### src/rtl/disp_scan_pkg.sv
// Shared constants and types for the multiplexed display scanner.
package disp_scan_pkg;

  localparam int unsigned NUM_DIGITS = 4;
  localparam int unsigned DIGIT_W    = 4;
  localparam int unsigned IDX_W      = 2;
  localparam int unsigned CNT_W      = 3;
  localparam int unsigned CODE_W     = NUM_DIGITS * DIGIT_W;

  typedef logic [IDX_W-1:0] idx_t;

  typedef enum logic {
    PH_VISIBLE = 1'b0,
    PH_HIDDEN  = 1'b1
  } blink_phase_e;

  function automatic logic [NUM_DIGITS-1:0] onehot(input idx_t i);
    return NUM_DIGITS'(1) << i;
  endfunction

endpackage

### src/rtl/disp_scan_if.sv
// Key-entry inputs and display-drive outputs of disp_scan.
interface disp_scan_if;
  import disp_scan_pkg::*;

  logic                  key_valid;
  logic [DIGIT_W-1:0]    key_code;
  logic                  clr;
  logic                  blink;
  logic [DIGIT_W-1:0]    digit_val;
  logic                  digit_en;
  logic [NUM_DIGITS-1:0] digit_sel;
  logic [CNT_W-1:0]      count;
  logic [CODE_W-1:0]     code;

  modport master (
    output key_valid, key_code, clr, blink,
    input  digit_val, digit_en, digit_sel, count, code
  );

  modport slave (
    input  key_valid, key_code, clr, blink,
    output digit_val, digit_en, digit_sel, count, code
  );

endinterface

### src/rtl/disp_scan_tick_gen.sv
// Slot prescaler and frame divider: single-cycle slot and frame pulses.
module tick_gen
  import disp_scan_pkg::*;
#(
  parameter int unsigned PRESCALE = 1000
) (
  input  logic clk,
  input  logic rst_n,
  output logic slot_tick_o,
  output logic frame_tick_o
);

  localparam int unsigned PW = $clog2(PRESCALE);

  logic [PW-1:0] presc_q, presc_d;
  idx_t          slot_q,  slot_d;

  always_ff @(posedge clk or negedge rst_n) begin
    if (!rst_n) begin
      presc_q <= '0;
      slot_q  <= '0;
    end else begin
      presc_q <= presc_d;
      slot_q  <= slot_d;
    end
  end

  always_comb begin
    slot_tick_o  = (presc_q == PW'(PRESCALE - 1));
    frame_tick_o = slot_tick_o && (slot_q == idx_t'(NUM_DIGITS - 1));
    presc_d      = slot_tick_o ? '0 : presc_q + 1'b1;
    slot_d       = slot_tick_o ? slot_q + 1'b1 : slot_q;
  end

endmodule

### src/rtl/disp_scan.sv
// 4-digit key-entry buffer with time-multiplexed display scan and blink.
module disp_scan
  import disp_scan_pkg::*;
#(
  parameter int unsigned PRESCALE     = 1000,
  parameter int unsigned BLINK_FRAMES = 64
) (
  input  logic       clk,
  input  logic       rst_n,
  disp_scan_if.slave bus
);

  localparam int unsigned BF_W = 8;

  logic              slot_tick, frame_tick;
  idx_t              index_q, index_d;
  logic [CODE_W-1:0] code_q,  code_d;
  logic [CNT_W-1:0]  count_q, count_d;
  logic [BF_W-1:0]   bcnt_q,  bcnt_d;
  blink_phase_e      phase_q, phase_d;
  logic              blanked;

  tick_gen #(
    .PRESCALE (PRESCALE)
  ) u_tick_gen (
    .clk          (clk),
    .rst_n        (rst_n),
    .slot_tick_o  (slot_tick),
    .frame_tick_o (frame_tick)
  );

  // index_q mirrors the divider's slot count; both reset and advance together.
  always_ff @(posedge clk or negedge rst_n) begin
    if (!rst_n) begin
      index_q <= '0;
      code_q  <= '0;
      count_q <= '0;
      bcnt_q  <= '0;
      phase_q <= PH_VISIBLE;
    end else begin
      index_q <= index_d;
      code_q  <= code_d;
      count_q <= count_d;
      bcnt_q  <= bcnt_d;
      phase_q <= phase_d;
    end
  end

  always_comb begin
    index_d = slot_tick ? index_q + 1'b1 : index_q;
    code_d  = code_q;
    count_d = count_q;
    if (bus.clr) begin
      code_d  = '0;
      count_d = '0;
    end else if (bus.key_valid && (count_q < CNT_W'(NUM_DIGITS))) begin
      code_d  = {code_q[CODE_W-DIGIT_W-1:0], bus.key_code};
      count_d = count_q + 1'b1;
    end
  end

  always_comb begin
    bcnt_d  = bcnt_q;
    phase_d = phase_q;
    if (!bus.blink) begin
      bcnt_d  = '0;
      phase_d = PH_VISIBLE;
    end else if (frame_tick) begin
      if (bcnt_q == BF_W'(BLINK_FRAMES - 1)) begin
        bcnt_d  = '0;
        phase_d = (phase_q == PH_VISIBLE) ? PH_HIDDEN : PH_VISIBLE;
      end else begin
        bcnt_d = bcnt_q + 1'b1;
      end
    end
  end

  always_comb begin
    blanked = bus.blink && (phase_q == PH_HIDDEN);
  end

  always_comb begin
    bus.digit_val = '0;
    for (int unsigned i = 0; i < NUM_DIGITS; i++) begin
      if (index_q == idx_t'(i)) bus.digit_val = code_q[i*DIGIT_W +: DIGIT_W];
    end
    bus.digit_sel = onehot(index_q);
    bus.digit_en  = (CNT_W'(index_q) < count_q) && !blanked;
    bus.count     = count_q;
    bus.code      = code_q;
  end

endmodule

### src/flat_wrapper.sv
// flat-port wrapper written by rule: the top's interface ports become plain ports
module disp_scan_flat import disp_scan_pkg::*;
#(
  parameter int unsigned PRESCALE     = 1000,
  parameter int unsigned BLINK_FRAMES = 64
)
  (clk, rst_n, bus_key_valid, bus_key_code, bus_clr, bus_blink, bus_digit_val, bus_digit_en, bus_digit_sel, bus_count, bus_code);
  disp_scan_if bus_i ();
  input  logic clk;
  input  logic rst_n;
  input wire logic [$bits(bus_i.key_valid)-1:0] bus_key_valid;
  input wire logic [$bits(bus_i.key_code)-1:0] bus_key_code;
  input wire logic [$bits(bus_i.clr)-1:0] bus_clr;
  input wire logic [$bits(bus_i.blink)-1:0] bus_blink;
  output wire logic [$bits(bus_i.digit_val)-1:0] bus_digit_val;
  output wire logic [$bits(bus_i.digit_en)-1:0] bus_digit_en;
  output wire logic [$bits(bus_i.digit_sel)-1:0] bus_digit_sel;
  output wire logic [$bits(bus_i.count)-1:0] bus_count;
  output wire logic [$bits(bus_i.code)-1:0] bus_code;
  assign bus_i.key_valid = bus_key_valid;
  assign bus_i.key_code = bus_key_code;
  assign bus_i.clr = bus_clr;
  assign bus_i.blink = bus_blink;
  assign bus_digit_val = bus_i.digit_val;
  assign bus_digit_en = bus_i.digit_en;
  assign bus_digit_sel = bus_i.digit_sel;
  assign bus_count = bus_i.count;
  assign bus_code = bus_i.code;
  disp_scan #(.PRESCALE(PRESCALE), .BLINK_FRAMES(BLINK_FRAMES)) u_core (.clk(clk), .rst_n(rst_n), .bus(bus_i));
endmodule
### config.mk
export PLATFORM = ihp-sg13g2
export DESIGN_NAME = disp_scan_flat
export DESIGN_NICKNAME = d
export VERILOG_FILES = /design/src/rtl/disp_scan_pkg.sv /design/src/rtl/disp_scan_if.sv /design/src/rtl/disp_scan_tick_gen.sv /design/src/rtl/disp_scan.sv /design/src/flat_wrapper.sv
export SDC_FILE = /design/constraint.sdc
export NUM_CORES = 1
export LEC_CHECK = 0
export BUFFER_PORTS_ARGS = -buffer_cell sg13g2_buf_2
export CAP_MARGIN = 10
export CORE_MARGIN = 20
export CORE_UTILIZATION = 60
export CTS_CLUSTER_DIAMETER = 60
export DETAILED_ROUTE_END_ITERATION = 8
export MAX_ROUTING_LAYER = Metal4
export PLACE_DENSITY = 0.87
export SYNTH_ARGS = -nofsm -noshare
export SYNTH_HDL_FRONTEND = slang
export SYNTH_HIERARCHICAL = 1
export SYNTH_SLANG_ARGS = --single-unit
### constraint.sdc
create_clock -name clk -period 2.3 [get_ports clk]
set_input_delay 0.115 -clock clk [delete_from_list [all_inputs] [get_ports clk]]
set_output_delay 0.115 -clock clk [all_outputs]
set_load 0.005 [all_outputs]
# Yosys cells after proc, flatten, opt, wreduce, memory -nomap -nowiden
# Index checks and enable logic that the tools add are counted.
dict set report word_totals {
  ff_bits 42
  word_cells 47
  in_bits 9
  out_inout_bits 28
}
dict set report op_classes {
  order_cmp 2
  shifts 1
  n_reduce_logical 8
  eq_ne 8
  mux 16
  add_sub_neg 5
}
# operator n
set op_table {}
lappend op_table {{2-to-1 mux 16 bit} 2}
lappend op_table {{2-to-1 mux 8 bit} 3}
lappend op_table {{2-to-1 mux 4 bit} 4}
lappend op_table {{adder 10 x 1 -> 10 bit, second input constant} 1}
lappend op_table {{== test 10 bit, second input constant} 1}
lappend op_table {{2-to-1 mux 10 bit} 1}
lappend op_table {{adder 8 x 1 -> 8 bit, second input constant} 1}
lappend op_table {{== test 8 x 6 -> 1 bit, second input constant} 1}
lappend op_table {{== test 2 bit, second input constant} 3}
lappend op_table {{2-to-1 mux 3 bit} 2}
lappend op_table {{adder 2 x 1 -> 2 bit, second input constant} 2}
lappend op_table {{logical AND 1 bit} 4}
lappend op_table {{2-to-1 mux 1 bit} 4}
lappend op_table {{inequality test 2 x 1 -> 1 bit, second input constant} 2}
lappend op_table {{left shift 1 x 2 -> 4 bit, first input constant} 1}
lappend op_table {{adder 3 x 1 -> 3 bit, second input constant} 1}
lappend op_table {{less-than comparator 2 x 3 -> 1 bit} 1}
lappend op_table {{less-than comparator 3 bit, second input constant} 1}
lappend op_table {{== test 2 x 1 -> 1 bit, second input constant} 1}
lappend op_table {{logical NOT 2 bit} 1}
lappend op_table {{AND reduction 2 bit} 1}
lappend op_table {{nonzero test 2 bit} 1}
lappend op_table {{logical NOT 1 bit} 1}

# Depth between registers and ports, before layout
# Gate-level depths: netlist (run 1).
dict set report depth {
  ltp_word 5
  ltp_mapped 7
  ltp_nobuf 6
}

# Cells and area by module
# The synthesis (run 1) kept the hierarchy.
# mod cells_each seq_area_each_um2 area_each_um2 instances
set modules_own_cells {}
lappend modules_own_cells {disp_scan 146 1469.7 2632.7 1}
lappend modules_own_cells {tick_gen 59 587.9 1074.1 1}

# Worst setup path before layout (run 1)
# Ideal clock, no wire load.
dict set report synth_path {
  kind {register to register}
  startpoint {register u_core.u_tick_gen.presc_q[5]}
  endpoint {register u_core.phase_q}
  path_slack_ns 0.724
  path_buffers 0
  path_stages_with_launch 7
  setup_ns 0.122
  required_time_ns 2.178
  arrival_ns 1.454
  period_less_slack_ns 1.576
  path_cell_list {dfrbpq_1 -> nand3_1 -> nor4_2 -> and3_1 -> nand4_1 -> nor4_2 -> mux2_1}
}
dict set report synth_via {
  elab_chain_len 4
}
# element line_no
set synth_lines {}
lappend synth_lines {{start, declared} disp_scan_tick_gen.sv:15} ;# logic [PW-1:0] presc_q, presc_d;
lappend synth_lines {{start signal, assigned} disp_scan_tick_gen.sv:23} ;# presc_q <= presc_d;
lappend synth_lines {{== test 10 bit} disp_scan_tick_gen.sv:29} ;# slot_tick_o = (presc_q == PW'(PRESCALE - 1));
lappend synth_lines {{named net u_core.slot_tick} disp_scan.sv:15} ;# logic slot_tick, frame_tick;
lappend synth_lines {{logical AND 1 bit} disp_scan_tick_gen.sv:30} ;# frame_tick_o = slot_tick_o && (slot_q == idx_t'(NUM_DIGITS - 1));
lappend synth_lines {{named net u_core.frame_tick} disp_scan.sv:15}
lappend synth_lines {{inequality test 2 x 1 -> 1 bit (no line)} --}
lappend synth_lines {{AND reduction 2 bit (no line)} --}
lappend synth_lines {{end signal, assigned} disp_scan.sv:45} ;# phase_q <= phase_d;
lappend synth_lines {{end, declared} disp_scan.sv:20} ;# blink_phase_e phase_q, phase_d;
# The timed path passes the listed nets, and every way through them passes these cells.
# A chain may end at the register's enable or synchronous reset.

# Final worst setup path (run 1)
dict set report layout_path {
  startpoint {register u_core.u_tick_gen.presc_q[6]}
  endpoint {register u_core.phase_q}
}
# Same word-level chain as after synthesis.

==> results.ini, run 1 <==
[place]
dp_hpwl_um = 4640
gp_congestion = 0.621
dp_slack_ns = 0.579
numPortBuffers = 36
placed_cell_area_sq_um = 4080

[critical_path]
worstSetupEndpointType = flop
rr_worst_depth = 6
rrSetupSlack_ns = 0.56
worst-setup-path-type = flop to flop
cpMaxStageDelayCell = nor4_2
start_kind = flop
path_common_cell = nor4_2
worstPathRequired_ns = 2.41
crit_cells = 6
max_stage_delay_ns = 0.33
crit_fanout = 7
critical_path_buf_inv_count = 0
reg2reg_from = u_core/u_tick_gen/presc_q[6]
r2r_end = u_core/phase_q
arrival_ns = 1.85
cp_cell_sequence = nand3_1 -> nor4_2 -> and3_1 -> nand4_1 -> nor4_2 -> mux2_1
crit_family = simple AND/OR/NAND/NOR gates

[logic_synthesis]
synth_xor_xnor_area_share = 0.0548
synth-simple-area-share = 0.221
syn-cell-area_sq_um = 3710
synth_compound_area_frac = 0.0847
ys.warnings.count = 5
syn_inst = 205
ys_ff_latch = 42
syn_avg_cell_area_sq_um = 18.1
synth.top_cell.area_share = 0.555
synth.net_count = 214
synth_comb_area_leader = simple AND/OR/NAND/NOR gates
ys_seq_area_frac = 0.555
synth.area.mux_share = 0.0558
synthTopCellsByArea = dfrbpq_1 (56%), nand2_1 (7.6%), a21oi_1 (5.1%), mux4_1 (4.1%), nor2_1 (2.7%)
yosysTopAreaCell = dfrbpq_1
synth_cell_types = 28

[floorplan]
num_io_pins = 37
initial_core_util = 0.627
nWellTaps = 0
die_y_um = 119
core-area_sq_um = 5910
die_area_sq_um = 14100
die_x_um = 119
std_cell_rows = 20

[detailed_routing]
vias_per_cell = 6.03
first_iter_violations = 48
wirelength_um = 5930
first_pass_iters = 4
ant_nets = 0
vias = 1591
drc = 0
wl_per_cell_um = 22.5

[cts]
numCtsBuffers = 9
clk_latency_ns = 0.22
clock_path_buffers = 2
clk_pin_slew_ns = 0.04
cts_setup_buffers = 0
cts_hold_buffers = 0
cts.sinks = 42
ctsResizeCount = 0
htreeDepth = 3
cts_tree = built
clockRootBuffer = buf_4

[run_status]
status = finished, final reports clean

[finish]
multi_input_area_sq_um = 1540
layout.nets = 269
syn2layout_area_growth_pct = 14.5
drive_above_1_share = 0.189
final_area_sq_um = 4250
fillCellCount = 270
seqCellArea_sq_um = 2060
n_antenna_cell = 0
final_cell_mix = dfrbpq_1 (42), nand2_1 (39), buf_2 (37)
final_common_cell = dfrbpq_1

[hold_path]
hp-start = bus_clr
holdPathStages = 2
hold_class = input port to flop
timing.hold.worst_endpoint = u_core/bus.code[2]

[sta]
min_period_ns = 1.74
max_freq_mhz = 574
slew_headroom = 0.876
finClkSkew_ns = 0.00378
worst_pin_slew_ns = 0.310
fin_crit_sh = 0.757
drv_slew = 0
setup_viol = 0
finalSetupTns_ns = 0
hold_ws_ns = 0.0367
timing.final.ws_setup_ns = 0.559
rsz0062_at_grt = no
drv_fanout = 0
finalHoldViolations = 0

[grt]
grt_pass1_wl_um = 9630
track_usage = 0.0853
grt_pass1_vias = 1632
grt_max_degree = 9
grt_overflow_total = 0
antenna_found_initial = 0

[run]
maxCapViolations = 0

[pwr]
ir_drop_mv = 2.52
p_leak_nw = 126
power_density_nw_per_um2 = 323

-- power by group --
group | internal [mW] | total, mW | switching [mW]
clock network | 0.151 | 0.313 | 0.162
logic | 0.0272 | 0.0606 | 0.0333
registers | 0.992 | 0.999 | 0.00727
-- worst max path at each step --
stage	slack, ns	startpoint	end
4_1_cts	0.57	u_core/u_tick_gen/presc_q[6]	u_core/phase_q
3_5_place_dp	0.58	u_core/u_tick_gen/presc_q[5]	u_core/phase_q
6_report	0.56	u_core/u_tick_gen/presc_q[6]	u_core/phase_q
3_3_place_gp	0.62	u_core/u_tick_gen/presc_q[5]	u_core/bcnt_q[7]
5_1_grt	0.42	u_core/u_tick_gen/presc_q[6]	u_core/bcnt_q[7]
2_1_floorplan	0.72	u_core/u_tick_gen/presc_q[5]	u_core/phase_q
-- worst reg2reg max path, delay by kind of cell, from the launching register on --
| family | cells | stage delay [ns] |
|---|---|---|
| mux | 1 | 0.19 |
| simple gates | 5 | 1.19 |
| flops | 1 | 0.25 |
-- logic make-up (layout without fill, tap and decap cells) --
logic type	Yosys count	after routing
compound gates	33	33
xor+xnor	14	14
buf+inv	15	74
flops	42	42
mux	7	7
simple gates	94	94
-- area by class of cell --
class | instances | share of cell area
Clock buffer | 9 | 0.0308
Clock inverter | 6 | 0.00769
Multi-Input combinational cell | 148 | 0.363
Sequential cell | 42 | 0.485
Timing Repair Buffer | 52 | 0.105
Inverter | 7 | 0.00897
-- metal layers --
layer	up-vias	routed length, um	track usage
Metal3	18	2460	0.0869
Metal4	0	74	0
Metal2	729	3400	0.168
Metal5	-	0	-
Metal1	844	-	-
-- metrics by stage --
step	power, mW	std cells	utilization
5_1_grt	1.41	264	0.718
3_3_place_gp	1.07	249	0.690
3_5_place_dp	1.07	249	0.690
6_report	1.37	264	0.718
4_1_cts	1.38	264	0.718
2_1_floorplan	1.04	205	-
-- synthesized netlist by cell type --
| library cell | count |
|---|---|
| a21o_1 | 4 |
| a21oi_1 | 21 |
| and2_1 | 4 |
| and3_1 | 2 |
| and4_1 | 1 |
| buf_1 | 5 |
| buf_2 | 2 |
| buf_4 | 1 |
| dfrbpq_1 | 42 |
| inv_1 | 7 |
| mux2_1 | 3 |
| mux4_1 | 4 |
| nand2_1 | 39 |
| nand2_2 | 1 |
| nand2b_1 | 4 |
| nand3_1 | 7 |
| nand3b_1 | 2 |
| nand4_1 | 1 |
| nor2_1 | 14 |
| nor2b_1 | 7 |
| nor3_1 | 6 |
| nor4_2 | 2 |
| o21ai_1 | 8 |
| or2_1 | 1 |
| or2_2 | 1 |
| or4_1 | 2 |
| xnor2_1 | 7 |
| xor2_1 | 7 |
-- flip-flops by register name, summed over array words and instances, names as in the netlist --
register / count
u_core/phase_q: 1
u_core/u_tick_gen/presc_q: 10
u_core/bcnt_q: 8
u_core/bus.code: 16
u_core/bus.count: 3
u_core/index_q: 2
u_core/u_tick_gen/slot_q: 2
Note: power is estimated with default switching activity, not from simulation.
==> run 2, diff against run 1 <==
ABC_AREA = 1   (was not set)
CORE_UTILIZATION = 50   (was 60)
PLACE_DENSITY = 0.77   (was 0.87)
clock period = 1.6 ns   (was 2.3 ns; I/O delays follow)
==> results.ini, run 2 <==
[sta]
drv_slew = 0  ; unchanged
max_freq_mhz = 723  ; was 574 MHz
fin_crit_sh = 0.865  ; was 0.757
finClkSkew_ns = 0.00412  ; was 0.00378 ns
drv_fanout = 0  ; unchanged
timing.final.ws_setup_ns = 0.216  ; was 0.559 ns
slew_headroom = 0.903  ; was 0.876
finalSetupTns_ns = 0  ; unchanged
worst_pin_slew_ns = 0.244  ; was 0.310 ns
finalHoldViolations = 0  ; unchanged
min_period_ns = 1.38  ; was 1.74 ns
setup_viol = 0  ; unchanged
rsz0062_at_grt = no  ; unchanged

[logic_synthesis]
synth.top_cell.area_share = 0.583  ; was 0.555
synth_common_cells = dfrbpq_1 (42), nand2_1 (38), inv_1 (28), nor2_1 (24), o21ai_1 (21)  ; was dfrbpq_1 (42), nand2_1 (39), a21oi_1 (21), nor2_1 (14), o21ai_1 (8)
syn_inst = 218  ; was 205
ys.warnings.count = 5  ; unchanged
synth_cell_types = 25  ; was 28
synthTopCellsByArea = dfrbpq_1 (58%), nand2_1 (7.8%), o21ai_1 (5.4%), nor2_1 (4.9%), inv_1 (4.3%)  ; was dfrbpq_1 (56%), nand2_1 (7.6%), a21oi_1 (5.1%), mux4_1 (4.1%), nor2_1 (2.7%)
syn_avg_cell_area_sq_um = 16.2  ; was 18.1 sq um
syn-cell-area_sq_um = 3530  ; was 3710 sq um
yosysTopAreaCell = dfrbpq_1  ; unchanged
synth.net_count = 227  ; was 214
synth_flop_cell = dfrbpq_1  ; unchanged
ys_seq_area_frac = 0.583  ; was 0.555
synth_most_common_cell = dfrbpq_1  ; unchanged
ys_ff_latch = 42  ; unchanged

[critical_path]
worst-setup-path-type = flop to flop  ; unchanged
r2r_end = u_core/bcnt_q[6]  ; was u_core/phase_q
start_kind = flop  ; unchanged
cp_cell_sequence = nand3_1 -> inv_2 -> nand3_1 -> nor3_2 -> nand2b_2 -> nand3_1 -> a21oi_1 -> nor2_1  ; was nand3_1 -> nor4_2 -> and3_1 -> nand4_1 -> nor4_2 -> mux2_1
worstPathRequired_ns = 1.71  ; was 2.41 ns
crit_fanout = 5  ; was 7
path_common_cell = nand3_1  ; was nor4_2
rrSetupSlack_ns = 0.22  ; was 0.56 ns
worstSetupEndpointType = flop  ; unchanged
max_stage_delay_ns = 0.22  ; was 0.33 ns
critical_path_buf_inv_count = 1  ; was 0
arrival_ns = 1.49  ; was 1.85 ns
rr_worst_depth = 8  ; was 6
crit_family = simple AND/OR/NAND/NOR gates  ; unchanged
cpMaxStageDelayCell = dfrbpq_1  ; was nor4_2
reg2reg_from = u_core/u_tick_gen/presc_q[0]  ; was u_core/u_tick_gen/presc_q[6]

[pwr]
clock_power_share = 0.233  ; was 0.228
combinationalPowerShare = 0.043  ; was 0.044
p_sw_frac = 0.151  ; was 0.147
ir_drop_mv = 5.51  ; was 2.52 mV
power_density_nw_per_um2 = 479  ; was 323 nW/um^2
p_switching_mw = 0.299  ; was 0.202 mW
seq_power_share = 0.725  ; was 0.728
p_leak_nw = 181  ; was 126 nW
internal-power_mw = 1.68  ; was 1.17 mW

[place]
numPortBuffers = 36  ; unchanged
dp_slack_ns = 0.222  ; was 0.579 ns
placed_cell_area_sq_um = 3920  ; was 4080 sq um
gp_congestion = 0.679  ; was 0.621
place_inst = 263  ; was 249
dp_hpwl_um = 4580  ; was 4640 um

[hold_path]
timing.hold.worst_endpoint = u_core/bus.code[2]  ; unchanged
hold_class = input port to flop  ; unchanged
holdPathStages = 3  ; was 2
hp-start = bus_key_code[2]  ; was bus_clr

[floorplan]
std_cell_rows = 21  ; was 20
nWellTaps = 0  ; unchanged
die_y_um = 124  ; was 119 um
initial_core_util = 0.533  ; was 0.627
num_io_pins = 37  ; unchanged
core-area_sq_um = 6630  ; was 5910 sq um
die_area_sq_um = 15400  ; was 14100 sq um
die_x_um = 124  ; was 119 um

[finish]
largest_reg_flops = 16  ; unchanged
n_antenna_cell = 0  ; unchanged
final_area_sq_um = 4130  ; was 4250 sq um
final_cell_mix = dfrbpq_1 (42), nand2_1 (38), buf_2 (36)  ; was dfrbpq_1 (42), nand2_1 (39), buf_2 (37)
layout.nets = 286  ; was 269
syn2layout_area_growth_pct = 16.9  ; was 14.5%
drive_above_1_share = 0.235  ; was 0.189
final_common_cell = dfrbpq_1  ; unchanged
fin_cells = 281  ; was 264

[cts]
numCtsBuffers = 9  ; unchanged
cts.sinks = 42  ; unchanged
ctsResizeCount = 0  ; unchanged
cts_tree = built  ; unchanged
htreeDepth = 3  ; unchanged
clk_latency_ns = 0.23  ; was 0.22 ns
clockRootBuffer = buf_4  ; unchanged
clock_path_buffers = 2  ; unchanged
clk_pin_slew_ns = 0.05  ; was 0.04 ns
cts_setup_buffers = 0  ; unchanged

[run_status]
status = finished, final reports clean  ; unchanged

[detailed_routing]
drc = 0  ; unchanged
wl_per_cell_um = 21.4  ; was 22.5 um
first_pass_iters = 4  ; unchanged
first_iter_violations = 98  ; was 48
vias_per_cell = 5.58  ; was 6.03
ant_nets = 0  ; unchanged
wirelength_um = 6000  ; was 5930 um
vias = 1568  ; was 1591

[grt]
grt_max_degree = 9  ; unchanged
antenna_found_initial = 0  ; unchanged
track_usage = 0.0798  ; was 0.0853
grt_pass1_wl_um = 9850  ; was 9630 um
grt_overflow_total = 0  ; unchanged
grt_pass1_vias = 1666  ; was 1632

[run]
maxCapViolations = 0  ; unchanged

==> run 2: cell types whose count changed after synthesis, sizes merged, moves of 3 or more <==
cell / previous run / this run
a21o: 4 / 0
a21oi: 21 / 6
a22oi: 0 / 7
buf: 8 / 1
inv: 7 / 33
mux2: 3 / 0
mux4: 4 / 0
nand2b: 4 / 1
nor2: 14 / 31
nor3: 6 / 14
o21ai: 8 / 21
xnor2: 7 / 1
xor2: 7 / 2
==> run 2: power groups by stage <==
stage	logic (mW)	clock network (mW)	registers, mW
2_1_floorplan	0.0304	0	1.45
3_3_place_gp	0.0794	0	1.45
3_5_place_dp	0.0806	0	1.45
4_1_cts	0.0809	0.470	1.43
5_1_grt	0.0938	0.512	1.43
6_report	0.0842	0.460	1.43
==> run 2: per-stage QoR <==
step            util  hold WS (ns)  total power, mW
6_report       0.623        0.0135             1.98
3_5_place_dp   0.591         0.240             1.53
3_3_place_gp   0.591         0.242             1.53
4_1_cts        0.615      0.000557             1.98
2_1_floorplan      -         0.133             1.48
5_1_grt        0.623       0.00530             2.04
==> run 2: layout make-up <==
class	instances	area (sq um)
Sequential cell	42	2060
Inverter	33	196
Fill cell	332	2500
Timing Repair Buffer	49	448
Clock inverter	6	32.7
Clock buffer	9	131
Multi-Input combinational cell	142	1260
==> run 2: logic make-up after synthesis <==
logic type	after synthesis	synth area share
AOI/OAI and AO/OA	34	0.0924
DFF	42	0.583
buffers and inverters	34	0.0596
xor gates and xnor gates	3	0.0123
and+or+nand+nor	105	0.253
==> run 2: layer usage <==
| metal | GRT usage | routed length (um) | up-vias |
|---|---|---|---|
| Metal1 | - | - | 860 |
| Metal2 | 0.142 | 3110 | 680 |
| Metal3 | 0.0930 | 2740 | 28 |
| Metal4 | 0 | 151 | 0 |
| Metal5 | - | 0 | - |
==> run 2: worst max-delay path by stage <==
stage / from / endpoint / slack [ns] / depth (start not counted)
final: u_core/u_tick_gen/presc_q[0] / u_core/bcnt_q[6] / 0.22 / 8
after global routing: u_core/u_tick_gen/presc_q[0] / u_core/bcnt_q[4] / 0.06 / 10
after CTS: u_core/u_tick_gen/presc_q[0] / u_core/phase_q / 0.21 / 8
after detailed placement: u_core/u_tick_gen/presc_q[0] / u_core/phase_q / 0.22 / 8
after global placement: u_core/u_tick_gen/presc_q[0] / u_core/phase_q / 0.29 / 8
after floorplan: u_core/u_tick_gen/presc_q[0] / u_core/bcnt_q[5] / 0.28 / 9
==> run 2: repair_timing <==
item                                    in CTS  in global routing
hold buffers                                 0                  3
endpoints found under the setup margin       0                  0
hold endpoints to repair                     0                  3
==> run 2: worst min-delay path: cells and delay by family <==
kind | cells | cell delay [ns]
AO/OA/AOI/OAI | 1 | 0.04
buffers and inverters | 1 | 0.06
AND/OR/NAND/NOR | 1 | 0.04
==> run 3, diff against run 2 <==
CAP_MARGIN = not set   (was 10)
CORE_UTILIZATION = 40   (was 50)
GPL_ROUTABILITY_DRIVEN = 0   (was not set)
PLACE_DENSITY = 0.64   (was 0.77)
==> results.ini, run 3 (synthesis gave the netlist of run 2 again) <==
[detailed_routing]
wl_per_cell_um = 21.6  ; was 21.4 um
wl_metal2_um = 3060  ; was 3110 um
wirelength_um = 6030  ; was 6000 um
first_iter_violations = 83  ; was 98
vias_per_cell = 5.62  ; was 5.58
drc = 0  ; unchanged
first_pass_iters = 4  ; unchanged
vias = 1568  ; unchanged
metal4_length_um = 72  ; was 151 um
metal3_length_um = 2900  ; was 2740 um
ant_nets = 0  ; unchanged

[place]
placed_cell_area_sq_um = 3920  ; unchanged
dp_hpwl_um = 4710  ; was 4580 um
place_inst = 263  ; unchanged
numPortBuffers = 36  ; unchanged

[critical_path]
arrival_ns = 1.51  ; was 1.49 ns
worstPathRequired_ns = 1.70  ; was 1.71 ns
rrSetupSlack_ns = 0.20  ; was 0.22 ns
crit_fanout = 5  ; unchanged
worst-setup-path-type = flop to flop  ; unchanged
worstSetupEndpointType = flop  ; unchanged
start_kind = flop  ; unchanged
cpMaxStageDelayCell = dfrbpq_1  ; unchanged
max_stage_delay_ns = 0.22  ; about the same
cp_cell_sequence = nand3_1 -> inv_2 -> nand3_1 -> nor3_2 -> nand2_1 -> nor2_2 -> and2_1 -> nand2_1 -> a21oi_1  ; was nand3_1 -> inv_2 -> nand3_1 -> nor3_2 -> nand2b_2 -> nand3_1 -> a21oi_1 -> nor2_1

[floorplan]
die_y_um = 134  ; was 124 um
std_cell_rows = 24  ; was 21
die_area_sq_um = 17900  ; was 15400 sq um
initial_core_util = 0.416  ; was 0.533
core-area_sq_um = 8490  ; was 6630 sq um
num_io_pins = 37  ; unchanged
nWellTaps = 0  ; unchanged
die_x_um = 134  ; was 124 um

[hold_path]
hold_class = input port to flop  ; unchanged

[finish]
largest_reg_flops = 16  ; unchanged
final_common_cell = dfrbpq_1  ; unchanged
final_area_sq_um = 4100  ; was 4130 sq um
seqCellArea_sq_um = 2060  ; unchanged
drive_above_1_share = 0.237  ; was 0.235
fillCellCount = 514  ; was 332
final_cell_mix = dfrbpq_1 (42), nand2_1 (38), buf_2 (36)  ; unchanged
multi_input_area_sq_um = 1260  ; unchanged
fin_cells = 279  ; was 281
syn2layout_area_growth_pct = 16.0  ; was 16.9%
layout.nets = 284  ; was 286
n_antenna_cell = 0  ; unchanged

[run_status]
status = finished, final reports clean  ; unchanged

[sta]
worst_pin_slew_ns = 0.275  ; was 0.244 ns
fin_crit_sh = 0.878  ; was 0.865
drv_slew = 0  ; unchanged
max_freq_mhz = 712  ; was 723 MHz
min_period_ns = 1.40  ; was 1.38 ns
drv_fanout = 0  ; unchanged
slew_headroom = 0.890  ; was 0.903
setup_viol = 0  ; unchanged
finalHoldViolations = 0  ; unchanged
finalSetupTns_ns = 0  ; unchanged
rsz0062_at_grt = no  ; unchanged
finClkSkew_ns = 0.00175  ; was 0.00412 ns

[grt]
grt_pass1_wl_um = 9810  ; was 9850 um
antenna_found_initial = 0  ; unchanged
grt_overflow_total = 0  ; unchanged
grt_max_degree = 9  ; unchanged
grt_pass1_vias = 1633  ; was 1666
track_usage = 0.0691  ; was 0.0798

[cts]
cts.sinks = 42  ; unchanged
clk_latency_ns = 0.22  ; was 0.23 ns
cts_tree = built  ; unchanged
cts_setup_buffers = 0  ; unchanged
htreeDepth = 3  ; unchanged
numCtsBuffers = 9  ; unchanged
clk_pin_slew_ns = 0.04  ; was 0.05 ns
clockRootBuffer = buf_4  ; unchanged
clock_path_buffers = 2  ; unchanged

[pwr]
ir_drop_mv = 2.51  ; was 5.51 mV
power_density_nw_per_um2 = 480  ; was 479 nW/um^2
p_leak_nw = 290  ; was 181 nW

[run]
maxCapViolations = 0  ; unchanged

## run 3: final cells by class
| type | count | area share |
|---|---|---|
| clock buffer | 9 | 0.0319 |
| clock inverter | 6 | 0.00798 |
| inverter | 33 | 0.0479 |
| multi-input combinational | 142 | 0.308 |
| sequential | 42 | 0.502 |
| timing repair buffer | 47 | 0.101 |
## run 3: layer usage
layer,up-vias,share of wire,track usage
Metal1,853,-,-
Metal2,703,0.51,0.123
Metal3,12,0.48,0.0803
Metal4,0,0.012,0
Metal5,-,0,-
## run 3: where the power goes
group          switching, mW  total (mW)  internal (mW)
registers            0.00830        1.43           1.42
clock network          0.233       0.451          0.218
logic                 0.0483      0.0812         0.0329
total                  0.289        1.97           1.68
## run 3: worst max-delay path, delay by kind of cell, from the launching register on
kind | cells | cell delay (ns)
AO/OA/AOI/OAI | 1 | 0.07
buffers and inverters | 1 | 0.07
flip-flops | 1 | 0.22
AND/OR/NAND/NOR | 7 | 0.92
## run 3: worst paths after layout
check,startpoint,to,cells after the start
setup / recovery,u_core/u_tick_gen/presc_q[0],u_core/bcnt_q[5],9
hold / removal,bus_key_code[0],u_core/bus.code[0],3
setup reg to reg,u_core/u_tick_gen/presc_q[0],u_core/bcnt_q[5],9
hold reg to reg,u_core/u_tick_gen/slot_q[1],u_core/u_tick_gen/slot_q[1],2
max in group asynchronous,rst_n,u_core/bus.count[0],3
min in group asynchronous,rst_n,u_core/bus.code[3],1
## run 3: stage by stage
stage | setup slack, ns | util | hold slack, ns | power (mW)
3_3_place_gp | 0.269 | 0.461 | 0.239 | 1.53
5_1_grt | 0.0350 | 0.482 | 0.000843 | 2.03
3_5_place_dp | 0.199 | 0.461 | 0.241 | 1.53
2_1_floorplan | 0.282 | - | 0.133 | 1.48
4_1_cts | 0.177 | 0.482 | 0.00744 | 1.98
6_report | 0.195 | 0.482 | 0.0179 | 1.97
## run 3: what timing repair did
action | in CTS | in global routing
hold buffers | 1 | 0
hold endpoints to repair | 1 | 0
resized for setup | 0 | 0
